$ cat src/rtl/rom_seq_alu.sv
// ROM-sequenced register-file ALU: fetch/execute FSM with a program counter that computes
// reg[dst] = reg[src] OP imm, and supports flags, halt and single-step.
module rom_seq_alu #(
  parameter  int unsigned WIDTH   = 8,
  parameter  int unsigned NREGS   = 4,
  parameter  int unsigned PC_W    = 8,
  parameter  int unsigned ROM_LAT = 2,
  localparam int unsigned RSEL_W  = $clog2(NREGS),
  localparam int unsigned IW      = 3 + WIDTH + 2 * RSEL_W
) (
  input  logic              CK,
  input  logic              CLR,
  input  logic              start,
  input  logic              step,
  input  logic [IW-1:0]     rom_data,
  output logic [PC_W-1:0]   rom_addr,
  output logic              rom_oe,
  input  logic [RSEL_W-1:0] dbg_sel,
  output logic [WIDTH-1:0]  dbg_data,
  output logic              busy,
  output logic              halted,
  output logic              carry,
  output logic              zero
);

  localparam int unsigned CNT_W = (ROM_LAT > 1) ? $clog2(ROM_LAT) : 1;

  typedef enum logic [1:0] {S_IDLE, S_FETCH, S_EXEC, S_HALTED} state_e;
  typedef enum logic [2:0] {
    OP_MUL, OP_ADD, OP_SUB, OP_AND, OP_OR, OP_XOR, OP_LDI, OP_HALT
  } op_e;

  state_e             state_q, state_d;
  logic [PC_W-1:0]    pc_q, pc_d;
  logic [CNT_W-1:0]   cnt_q, cnt_d;
  logic [IW-1:0]      ir_q, ir_d;
  logic               carry_q, carry_d;
  logic               zero_q, zero_d;
  logic [WIDTH-1:0]   regs_q [NREGS];

  op_e                op;
  logic [WIDTH-1:0]   imm, a, res;
  logic [RSEL_W-1:0]  src, dst;
  logic               res_c, we;
  logic [2*WIDTH-1:0] a_ext, i_ext, prod;
  logic [WIDTH:0]     sum, diff;

  assign op    = op_e'(ir_q[2:0]);
  assign imm   = ir_q[WIDTH+2:3];
  assign src   = ir_q[WIDTH+3 +: RSEL_W];
  assign dst   = ir_q[WIDTH+3+RSEL_W +: RSEL_W];
  assign a     = regs_q[src];
  assign a_ext = {{WIDTH{1'b0}}, a};
  assign i_ext = {{WIDTH{1'b0}}, imm};
  assign prod  = a_ext * i_ext;
  assign sum   = {1'b0, a} + {1'b0, imm};
  // The wrapped top bit of the extended difference is the borrow.
  assign diff  = {1'b0, a} - {1'b0, imm};

  always_comb begin
    res   = '0;
    res_c = carry_q;
    unique case (op)
      OP_MUL:  begin res = prod[WIDTH-1:0]; res_c = |prod[2*WIDTH-1:WIDTH]; end
      OP_ADD:  begin res = sum[WIDTH-1:0];  res_c = sum[WIDTH];             end
      OP_SUB:  begin res = diff[WIDTH-1:0]; res_c = diff[WIDTH];            end
      OP_AND:  begin res = a & imm;         res_c = 1'b0;                   end
      OP_OR:   begin res = a | imm;         res_c = 1'b0;                   end
      OP_XOR:  begin res = a ^ imm;         res_c = 1'b0;                   end
      OP_LDI:  res = imm;
      default: res = '0;
    endcase
  end

  always_comb begin
    state_d = state_q;
    pc_d    = pc_q;
    cnt_d   = cnt_q;
    ir_d    = ir_q;
    carry_d = carry_q;
    zero_d  = zero_q;
    we      = 1'b0;
    unique case (state_q)
      S_IDLE: begin
        if (start) begin
          state_d = S_FETCH;
          cnt_d   = CNT_W'(ROM_LAT - 1);
        end
      end
      S_FETCH: begin
        if (cnt_q == '0) begin
          ir_d    = rom_data;
          state_d = S_EXEC;
        end else begin
          cnt_d = cnt_q - 1'b1;
        end
      end
      S_EXEC: begin
        if (op == OP_HALT) begin
          state_d = S_HALTED;
        end else begin
          we      = 1'b1;
          carry_d = res_c;
          zero_d  = (res == '0);
          pc_d    = pc_q + 1'b1;
          state_d = step ? S_IDLE : S_FETCH;
          cnt_d   = CNT_W'(ROM_LAT - 1);
        end
      end
      S_HALTED: begin
        if (start) begin
          pc_d    = '0;
          state_d = S_FETCH;
          cnt_d   = CNT_W'(ROM_LAT - 1);
        end
      end
      default: state_d = S_IDLE;
    endcase
  end

  always_ff @(posedge CK or posedge CLR) begin
    if (CLR) begin
      state_q <= S_IDLE;
      pc_q    <= '0;
      cnt_q   <= '0;
      ir_q    <= '0;
      carry_q <= 1'b0;
      zero_q  <= 1'b0;
    end else begin
      state_q <= state_d;
      pc_q    <= pc_d;
      cnt_q   <= cnt_d;
      ir_q    <= ir_d;
      carry_q <= carry_d;
      zero_q  <= zero_d;
    end
  end

  always_ff @(posedge CK or posedge CLR) begin
    if (CLR) begin
      for (int unsigned i = 0; i < NREGS; i++) regs_q[i] <= '0;
    end else if (we) begin
      regs_q[dst] <= res;
    end
  end

  assign rom_addr = pc_q;
  assign rom_oe   = (state_q == S_FETCH);
  assign busy     = (state_q == S_FETCH) || (state_q == S_EXEC);
  assign halted   = (state_q == S_HALTED);
  assign carry    = carry_q;
  assign zero     = zero_q;
  assign dbg_data = regs_q[dbg_sel];

endmodule

$ cat config.mk
export PLATFORM = asap7
export DESIGN_NAME = rom_seq_alu
export DESIGN_NICKNAME = d
export VERILOG_FILES = /design/src/rtl/rom_seq_alu.sv
export SDC_FILE = /design/constraint.sdc
export NUM_CORES = 1
export LEC_CHECK = 0
export BUFFER_PORTS_ARGS = -buffer_cell BUFx2_ASAP7_75t_R
export CAP_MARGIN = 20
export CORE_MARGIN = 1
export CORE_UTILIZATION = 46
export CORNER = TC
export CTS_BUF_LIST = BUFx4_ASAP7_75t_R
export CTS_CLUSTER_DIAMETER = 5
export DETAILED_ROUTE_END_ITERATION = 8
export GPL_TIMING_DRIVEN = 0
export PLACE_DENSITY_LB_ADDON = 0.15
export REMOVE_ABC_BUFFERS = 1
export SLEW_MARGIN = 40
export SYNTH_ARGS = -nofsm -noshare
export SYNTH_HDL_FRONTEND = slang
export SYNTH_SLANG_ARGS = --single-unit
$ cat constraint.sdc
# times in ps, capacitances in fF
create_clock -name CK -period 745 [get_ports CK]
set_clock_uncertainty 15 [all_clocks]
set_input_delay 37.25 -clock CK [delete_from_list [all_inputs] [get_ports CK]]
set_output_delay 37.25 -clock CK [all_outputs]
set_load 3 [all_outputs]
# Word-level counts from Yosys, hierarchy flattened

Cells that the tools add are included.

Register bits: 60
Logic and storage cells: 82

Muxes and demuxes: 25
Add/subtract/negate cells: 4
Multipliers: 1
Eq/ne operators: 14
Reductions and logical operators: 16
Bitwise operators: 8
Magnitude comparators: 4

Operators by type and width:

| cell                  | count |
|---|---|
| $mux W8               | 7 |
| $pmux W8 S7           | 1 |
| $bmux W8 S2           | 2 |
| $bwmux W32            | 1 |
| $demux W8 S2          | 1 |
| $mul A8 B8 Y16        | 1 |
| $pmux W8 S2           | 1 |
| $eq A3 B3 Y1 const B  | 4 |
| $add A8 B8 Y9         | 1 |
| $ge A3 B3 Y1 const B  | 3 |
| $not A2 Y3            | 3 |
| $sub A8 B8 Y9         | 1 |
| $add A8 B1 Y8 const B | 1 |
| $and A8 B8 Y8         | 1 |
| $logic_not A8 Y1      | 1 |
| $or A8 B8 Y8          | 1 |
| $reduce_and A2 Y1     | 4 |
| $reduce_or A8 Y1      | 1 |
| $xor A8 B8 Y8         | 1 |
| $eq A3 B2 Y1 const B  | 2 |
| $mux W1               | 6 |
| $mux W2               | 3 |
| $ne A2 B2 Y1 const B  | 3 |
| $pmux W2 S3           | 1 |
| 18 further kinds      | 21 |

# Longest topological paths before layout

Gate-level depths: netlist of run 1.

Depth after elaboration: 7
Depth in mapped cells: 23
Mapped depth without buffers: 22

# Worst setup path after synthesis of run 1

OpenSTA, ideal clock, no wires.

Path kind: register to register
Start: register ir_q[12]
End: register zero_q (netlist: zero)
Period minus slack after synthesis: 816.2 ps
Setup time: 21.5 ps
Slack: -71.2 ps
Path buffers: 3
Arrival: 779.7 ps
Cell stages (with the launch flop): 23
Path through: DFFASRHQNx1 BUFx6f BUFx6f NAND2x1 OA211x2 AOI21x1 BUFx3 NOR2x1 FAx1 XOR2x2 FAx1 FAx1 FAx1 INVx1 FAx1 XOR2x2 XNOR2x2 AND3x1 OR3x1 OA31x2 AOI211x1 AND4x1 AO32x2

Word-level cells in the longest chain between the ends: 7
Elaborated cells on any way between the ends: 12
Classes of those cells: add/sub (2); mul (1); mux (4); bitwise (4); reduce/logical (1)

Ends and longest elaborated chain:

| what                                          | line | text |
|---|---|---|
| start, declared                               | 36   | `logic [IW-1:0] ir_q, ir_d;` |
| start signal, assigned                        | 133  | `ir_q <= ir_d;` |
| $not A2 Y3 (not written as such) *            | 52   | `assign a = regs_q[src];` |
| $bmux W8 S2 *                                 | 52   |  |
| $mux W8 (not written as such) * (2 in series) | 52   |  |
| $mul A8 B8 Y16, or another cell as far along  | 55   | `assign prod = a_ext * i_ext;` |
| $pmux W8 S7 *                                 | 63   | `unique case (op)` |
| $logic_not A8 Y1 *                            | 104  | `zero_d = (res == '0);` |
| end signal, assigned                          | 135  | `zero_q <= zero_d;` |
| end, declared                                 | 38   | `logic zero_q, zero_d;` |

Mark *: on every way between the ends. The rest lies on a longest branch, timed or not. The select of a mux whose other input is x is not followed.
A chain may end at the register's enable or synchronous reset.

# Final worst setup path of run 1

Ends and elaborated chain as after synthesis.

==> results of run 1 <==
-- what timing repair did --
item / CTS / global route
setup endpoints to repair: 17 / 10
setup buffers: 35 / 10
gates resized for setup: 6 / 4
pin swaps: 26 / 16
endpoints found under the hold margin: 53 / 0
hold buffers: 34 / 0
cloned: 2 / 0
-- per-stage QoR --
stage | cells | util
detailed placement | 906 | 0.507
CTS | 993 | 0.546
global route | 1003 | 0.551
global placement | 901 | 0.501
finish | 1003 | 0.551
floorplan | 758 | -
-- area by class of cell --
cell class | instances | area (µm²) | share of cell area
multi-input cells | 528 | 60.9 | 0.571
flip-flops and latches | 60 | 22.7 | 0.213
repair buffers | 127 | 10.9 | 0.103
inverters | 110 | 5.02 | 0.0470
well taps | 102 | 2.97 | 0.0279
tie cells | 60 | 2.62 | 0.0246
clock buffers | 9 | 0.919 | 0.00862
clock inverters | 7 | 0.510 | 0.00479
-- sequential cells by signal (all words and copies together) (netlist names) --
| name | flops |
|---|---|
| carry | 1 |
| cnt_q | 1 |
| ir_q | 15 |
| regs_q | 32 |
| rom_addr | 8 |
| state_q | 2 |
| zero | 1 |
-- worst min-delay path, stage by stage --
cell     delay [ps]
BUFx2            15
BUFx2            17
BUFx2            19
INVx3             9
BUFx16f          21
-- synth_stat cells (4+ instances only) --
cell type and instances:
INVx1 105, AO21x1 62, DFFASRHQNx1 60, NOR2x1 54, AND2x2 51, NAND2x1 51, OA21x2 47, FAx1 41
XNOR2x2 33, BUFx2 30, OA211x2 28, OR3x1 22, AND3x1 21, AOI21x1 17, MAJx2 15, XOR2x2 15
OR2x2 14, OAI21x1 10, AOI211x1 8, BUFx3 6, AO32x1 4, OR4x1 4
-- cells by family (layout without fill, tap and decap cells) --
| group | count (synthesis) | in the layout |
|---|---|---|
| and+or+nand+nor | 229 | 229 |
| AOI/OAI and AO/OA | 195 | 195 |
| buffers and inverters | 150 | 253 |
| DFF | 60 | 60 |
| adders and majority gates | 56 | 56 |
| xor gates and xnor gates | 48 | 48 |
| other | 1 | 60 |
-- cell usage in the layout, fill, tap and decap left out, types with 5 or more instances in the layout --
cell type	instances
INVx1	104
BUFx2	76
AO21x1	61
DFFASRHQNx1	60
TIEHIx1	60
NOR2x1	51
AND2x2	51
NAND2x1	50
OA21x2	47
BUFx3	42
FAx1	41
XNOR2x2	33
OA211x2	28
OR3x1	22
AND3x1	21
AOI21x1	17
XOR2x2	15
MAJx2	15
OR2x2	14
OAI21x1	10
BUFx4	10
AOI211x1	8
INVx2	7
BUFx6f	5
-- layer usage --
metal  global-route usage  vias up  routed length [µm]
M7                      0        -                   0
M6                      0        0                   0
M5                 0.0184        0                  43
M4                 0.0148       37                 163
M3                  0.212      393                1080
M2                  0.216     4048                 757
M1                      -     2593                   -
-- worst paths after layout --
kind	from	end	slack, ps	depth (start not counted)
max	ir_q[12]	zero	-78	23
min	CLR	ir_q[2]	11	5
max reg2reg	ir_q[12]	zero	-78	23
min reg2reg	cnt_q	cnt_q	49	1
max in group asynchronous	CLR	regs_q[3]	645	6
min in group CK	step	state_q[0]	12	4
==> flow_summary.yaml, run 1 <==
synth:
  synth_top_cell_by_area: "DFFASRHQNx1"
  yosysSeqAreaShare: 0.248
  synthArstFlopShare: 1.00
  synth_compound_gate_area_share: 0.239
  synth_comb_area_leader: "compound AO/OA/AOI/OAI gates"
  yosys_warnings: 1
  yosys.area.top_type_share: 0.248
  ys.flop_type: "DFFASRHQNx1"
  synth_cells: 739
  synth_area_leaders: "DFFASRHQNx1 25%, FAx1 9.1%, AO21x1 5.9%"
  synth_fa_ha_area_frac: 0.113
  yosys.area_share.xor_xnor: 0.0840
  syn_avg_cell_area_um2: 0.124
  syn-cell-area_um2: 91.6
  synthSimpleGateAreaFrac: 0.226
  ys_ff_latch: 60
  ys_types: 46
critical_path:
  cp_top_family: "adder cells"
  cpPeakStageDelay_ps: 69
  start_kind: "flop"
  critPathBufInv: 5
  arrival_ps: 853
  crit_chain: "BUFx6f -> BUFx12f -> NAND2x2 -> OA211x2 -> OR2x6 -> INVx8 -> OR4x1 -> INVx1 -> FAx1 -> XOR2x2 -> FAx1 -> FAx1 -> FAx1 -> INVx1 -> FAx1 -> XOR2x2 -> XNOR2x2 -> AND3x1 -> OR3x1 -> OA31x2 -> AOI211x1 -> AND4x1 -> AO32x2"
  crit_top_cell: "FAx1"
  critPathKind: "reg -> reg"
  required_ps: 775
  cp-end-kind: "flop"
  cp_max_fo: 5
  critPathSlowestCell: "DFFASRHQNx1"
timing:
  fin_crit_sh: 1.10
  hold_viol_final: 0
  period_needed_ps: 823
  setup_ws_ps: -77.7
  setup-tns-final_ps: -362
  grt_setup_unrepaired: "yes"
  slew_headroom: 0.470
  hold_ws_ps: 10.7
  worst_pin_slew_ps: 170
  fmax_mhz: 1220
  finalSetupViolCount: 6
  slew_violations: 0
route:
  viasPerCell: 7.05
  firstDrtPassIters: 4
  wl_um: 2050
  avgRoutedWirePerCell_um: 2.04
  drtIter0Drc: 168
  drtAntennaViolNets: 0
  dr_total_vias: 7071
  drc: 0
clock_network:
  htreeDepth: 3
  clock_path_buffers: 2
  path_clk_slew_ps: 22
  root_buffer: "BUFx4"
  cts_tree: "built"
  cts.sinks: 60
  clk_latency_ps: 63
  cts-buffers-inserted: 9
flow_run:
  max_cap_violations: 0
place:
  gp_congestion: 0.579
  placed_cell_area_um2: 98.0
  dp_slack_ps: -215
  hpwl_um: 1490
  port-buffer-count: 41
floorplanning:
  die_h_um: 16.1
  rows: 51
  die_area_um2: 260
  start_util: 0.474
  ios: 42
  dieWidth_um: 16.1
  core-area_um2: 193
hold_path:
  min_path_type: "in -> async"
run_status:
  failed_checks: "setup timing"
  outcome: "finished with violations"
global_route:
  grt.total_usage: 0.0958
  grt_max_degree: 33
  grt-ovfl-total: 0
  grt_pass1_wl_um: 3260
  grt_pass1_vias: 6640
final_layout:
  final_area_um2: 107
  area_growth_pct: 16.4
  num_antenna_cells: 0
  final_layout_size_suffix_gt1_frac: 0.412
  nets: 958
  fillCellCount: 1070
Power of run 1 is left out: the tool's default activity adds up to more than one toggle a clock period on the data nets, which glitch-free logic cannot reach.
==> run 2, diff against run 1 <==
--- a/config.mk
+++ b/config.mk
@@ -15,6 +15,7 @@
 export DETAILED_ROUTE_END_ITERATION = 8
 export GPL_TIMING_DRIVEN = 0
 export PLACE_DENSITY_LB_ADDON = 0.15
+export RECOVER_POWER = 25
 export REMOVE_ABC_BUFFERS = 1
 export SLEW_MARGIN = 40
 export SYNTH_ARGS = -nofsm -noshare
==> run 2 against run 1 <==
Against the previous run: the run still ends with setup timing unresolved; clock-buffer cell count unchanged; sequential share of layout area is 0.056 points higher; non-clock buffer count stayed put; setup slack unchanged; wire length stayed put; worst hold slack improved by 0.94 ps; critical path depth unchanged; global-route usage unchanged.
==> flow_summary.yaml, run 2 (synthesis results as in run 1) <==
final_layout:
  final_layout_size_suffix_gt1_frac: 0.411
  num_antenna_cells: 0
  largest_register: "regs_q"
  largest_reg_flops: 32
  final_util: 0.550
  final_area_um2: 106
  final_cell_mix: "105 x INVx1, 77 x BUFx2, 61 x AO21x1"
  nets: 958
  area_growth_pct: 16.1
  mostFrequentLayoutCell: "INVx1"
floorplanning:
  ios: 42
  dieWidth_um: 16.1
  die_area_um2: 260
  rows: 51
  die_h_um: 16.1
  start_util: 0.474
  core-area_um2: 193
route:
  viasPerCell: 7.05
  dr_total_vias: 7071
  wl_um: 2050
  avgRoutedWirePerCell_um: 2.04
  drc: 0
  drtAntennaViolNets: 0
  drtIter0Drc: 168
  firstDrtPassIters: 4
place:
  port-buffer-count: 41
  gp_congestion: 0.579
  placed_cell_area_um2: 98.0
  hpwl_um: 1490
  dp_slack_ps: -215
critical_path:
  r2r_slack_ps: -78
  start_kind: "flop"
  required_ps: 775
  crit_chain: "BUFx6f -> BUFx12f -> NAND2x2 -> OA211x2 -> OR2x6 -> INVx8 -> OR4x1 -> INVx1 -> FAx1 -> XOR2x2 -> FAx1 -> FAx1 -> FAx1 -> INVx1 -> FAx1 -> XOR2x2 -> XNOR2x2 -> AND3x1 -> OR3x1 -> OA31x2 -> AOI211x1 -> AND4x1 -> AO32x2"
  critPathLaunch: "ir_q[12]"
  cp-end-kind: "flop"
  crit_path_end: "zero"
  r2r_start: "ir_q[12]"
  arrival_ps: 853
  cp_max_fo: 5
  r2r_cells: 23
  critPathKind: "reg -> reg"
  crit_top_cell: "FAx1"
  cpPeakStageDelay_ps: 69
  critPathSlowestCell: "DFFASRHQNx1"
  rr_endpoint: "zero"
timing:
  fin_crit_sh: 1.10
  setup-tns-final_ps: -362
  slew_violations: 0
  slew_headroom: 0.470
  worst_pin_slew_ps: 170
  finalSetupViolCount: 6
  setup_ws_ps: -77.7
  hold_viol_final: 0
  period_needed_ps: 823
  fmax_mhz: 1220
  grt_setup_unrepaired: "yes"
clock_network:
  clk_latency_ps: 63
  clock_path_buffers: 2
  htreeDepth: 3
  root_buffer: "BUFx4"
  cts_tree: "built"
  cts-buffers-inserted: 9
  path_clk_slew_ps: 22
  cts.sinks: 60
global_route:
  grt_pass1_wl_um: 3260
  grt_max_degree: 33
  grt.total_usage: 0.0958
  grt_pass1_vias: 6640
  grt-ovfl-total: 0
flow_run:
  max_cap_violations: 0
run_status:
  failed_checks: "setup timing"
  outcome: "finished with violations"
hold_path:
  min_path_type: "in -> reg"
-- run 2: cell types whose count changed in the layout (fill, tap and decap cells not counted) --
cell / before / now
BUFx2: 76 / 77
INVx1: 104 / 105
BUFx16f: 2 / 1
INVx3: 3 / 2
-- run 2: layout make-up --
cell class	count	area (µm²)
tap	102	2.97
fill	1070	87.0
clock inverter	7	0.510
multi-input combinational	528	60.9
clock buffer	9	0.919
sequential	60	22.7
timing repair buffer	127	10.7
inverter	110	4.99
tie	60	2.62
-- run 2: worst max-delay path: cells and delay by family, from the launching register on --
| family | cells | cell delay, ps |
|---|---|---|
| AO/OA/AOI/OAI | 4 | 110 |
| XOR/XNOR | 3 | 131 |
| adder cells (fa/ha/maj) | 5 | 230 |
| buffers and inverters | 5 | 93 |
| flip-flops | 1 | 69 |
| AND/OR/NAND/NOR | 6 | 154 |
-- run 2: routing by layer --
metal | GRT usage | routed length [µm]
M2 | 0.216 | 758
M3 | 0.212 | 1080
M4 | 0.0148 | 163
M5 | 0.0184 | 43
M6 | 0 | 0
M7 | 0 | 0
-- run 2: stage by stage --
| step | hold WS (ps) | cells |
|---|---|---|
| floorplan | 32.9 | 758 |
| global placement | 47.5 | 901 |
| detailed placement | 33.2 | 906 |
| CTS | 9.00 | 993 |
| global route | 8.90 | 1003 |
| finish | 11.7 | 1003 |
-- run 2: repair_timing --
| item | CTS | global route |
|---|---|---|
| endpoints found under the hold margin | 53 | 0 |
| resized for setup | 6 | 4 |
| pin swaps | 26 | 16 |
| setup buffers | 35 | 10 |
| hold buffers | 34 | 0 |
| endpoints found under the setup margin | 17 | 10 |
| cloned | 2 | 0 |
-- run 2: how the worst min path moves through the flow --
stage / from / to / slack (ps) / depth (start not counted)
2_1_floorplan: rom_data[0] / ir_q[0] / 33 / 1
3_3_place_gp: cnt_q / cnt_q / 47 / 1
3_5_place_dp: CLR / ir_q[8] / 33 / 2
4_1_cts: step / state_q[0] / 9 / 4
5_1_grt: step / state_q[0] / 9 / 4
6_report: step / state_q[0] / 12 / 4
Power of run 2 is left out for the same reason.
==> run 3, diff against run 2 <==
--- a/config.mk
+++ b/config.mk
@@ -10,7 +10,6 @@
 export CORE_MARGIN = 1
 export CORE_UTILIZATION = 46
 export CORNER = TC
-export CTS_BUF_LIST = BUFx4_ASAP7_75t_R
 export CTS_CLUSTER_DIAMETER = 5
 export DETAILED_ROUTE_END_ITERATION = 8
 export GPL_TIMING_DRIVEN = 0
==> run 3 against run 2 <==
Against the previous run: the flow still finishes with violations (setup timing); fmax rose by 0.18%; first-iteration DRC count fell by 10%; setup slack improved by 1.5 ps; final cell count did not move; sequential share of layout area fell by 0.12 points; global-route usage did not move; via count barely moved; clock-buffer cell count rose by 4; highest routed layer unchanged; flip-flop and latch count did not move; register-to-register slack improved by 2 ps; critical endpoint unchanged.
==> flow_summary.yaml, run 3 (synthesis results as in run 1) <==
run_status:
  outcome: "finished with violations"
  failed_checks: "setup timing"
critical_path:
  r2r_cells: 23
  critPathLaunch: "ir_q[12]"
  cp_max_fo: 5
  cp-end-kind: "flop"
  r2r_slack_ps: -76
  critPathKind: "reg -> reg"
  arrival_ps: 852
  rr_endpoint: "zero"
  required_ps: 776
  start_kind: "flop"
  r2r_start: "ir_q[12]"
clock_network:
  clk_latency_ps: 63
  cts_tree: "built"
  cts.sinks: 60
  root_buffer: "BUFx4"
  path_clk_slew_ps: 22
  htreeDepth: 3
  cts-buffers-inserted: 9
  clock_path_buffers: 2
final_layout:
  largest_register: "regs_q"
  mostFrequentLayoutCell: "INVx1"
  final_cell_mix: "105 x INVx1, 77 x BUFx2, 61 x AO21x1"
  largest_reg_flops: 32
  final-seq-area_um2: 22.7
  area_growth_pct: 16.7
  fillCellCount: 1067
  final_layout_size_suffix_gt1_frac: 0.411
  nets: 958
  multiInputGateArea_um2: 60.9
  num_antenna_cells: 0
timing:
  period_needed_ps: 821
  grt_setup_unrepaired: "yes"
  hold_ws_ps: 11.1
  hold_viol_final: 0
  fmax_mhz: 1220
  finalSetupViolCount: 6
  slew_headroom: 0.448
  setup-tns-final_ps: -354
  setup_ws_ps: -76.2
  worst_pin_slew_ps: 177
  slew_violations: 0
  fin_crit_sh: 1.10
route:
  avgRoutedWirePerCell_um: 2.04
  drtIter0Drc: 151
  wl_um: 2040
  drc: 0
  dr_total_vias: 7068
  firstDrtPassIters: 4
  drtAntennaViolNets: 0
  viasPerCell: 7.05
floorplanning:
  rows: 51
  dieWidth_um: 16.1
  die_area_um2: 260
  die_h_um: 16.1
  ios: 42
  core-area_um2: 193
  start_util: 0.474
hold_path:
  holdPathStages: 4
  min_path_type: "in -> reg"
  min_from: "step"
  worstHoldEndpoint: "state_q[0]"
place:
  port-buffer-count: 41
  hpwl_um: 1490
  gp_congestion: 0.579
  dp_slack_ps: -215
flow_run:
  max_cap_violations: 0
global_route:
  grt_pass1_wl_um: 3260
  grt_max_degree: 33
  grt_pass1_vias: 6634
  grt.total_usage: 0.0958
  grt-ovfl-total: 0
## run 3: worst max-delay path by stage
| stage | to | slack [ps] | depth (start not counted) |
|---|---|---|---|
| finish | zero | -76 | 23 |
| floorplan | carry | -151 | 17 |
| global route | zero | -108 | 23 |
| global placement | carry | -241 | 17 |
| CTS | zero | -79 | 23 |
| detailed placement | zero | -215 | 21 |
## run 3: per-stage QoR
step                      instance area [µm²]  std cells   util
after global placement                   96.9        901  0.501
after detailed placement                 98.0        906  0.507
after global routing                      107       1003  0.553
after floorplan                          90.9        758      -
after CTS                                 106        993  0.549
final                                     107       1003  0.553
## run 3: final cells by class
| type | count | share of cell area |
|---|---|---|
| Tap cell | 102 | 0.0278 |
| Clock inverter | 3 | 0.00259 |
| Timing Repair Buffer | 127 | 0.100 |
| Inverter | 110 | 0.0466 |
| Sequential cell | 60 | 0.213 |
| Tie cell | 60 | 0.0245 |
| Clock buffer | 13 | 0.0162 |
| Multi-Input combinational cell | 528 | 0.569 |
## run 3: per-layer routing
layer  GRT usage  routed length (µm)  part of all wire
M6             0                   0                 0
M4        0.0148                 159             0.078
M7             0                   0                 0
M2         0.217                 759              0.37
M3         0.211                1080              0.53
M5        0.0193                  42             0.021
## run 3: critical path: stages (launching register included)
cell and delay [ps]:
DFFASRHQNx1 69, BUFx6f 28, BUFx12f 20, NAND2x2 8
OA211x2 31, OR2x6 26, INVx8 7, OR4x1 36
INVx1 15, FAx1 63, XOR2x2 49, FAx1 60
FAx1 45, FAx1 31, INVx1 23, FAx1 31
XOR2x2 45, XNOR2x2 37, AND3x1 19, OR3x1 29
OA31x2 28, AOI211x1 22, AND4x1 35, AO32x2 28
## run 3: repair_timing
| item | 4_1_cts | 5_1_grt |
|---|---|---|
| gates resized for setup | 6 | 4 |
| setup endpoints to repair | 18 | 10 |
| cloned | 2 | 0 |
| setup buffers | 35 | 10 |
| pin swaps | 26 | 16 |
| hold buffers | 34 | 0 |
| hold endpoints to repair | 53 | 0 |
Power of run 3 is left out for the same reason.
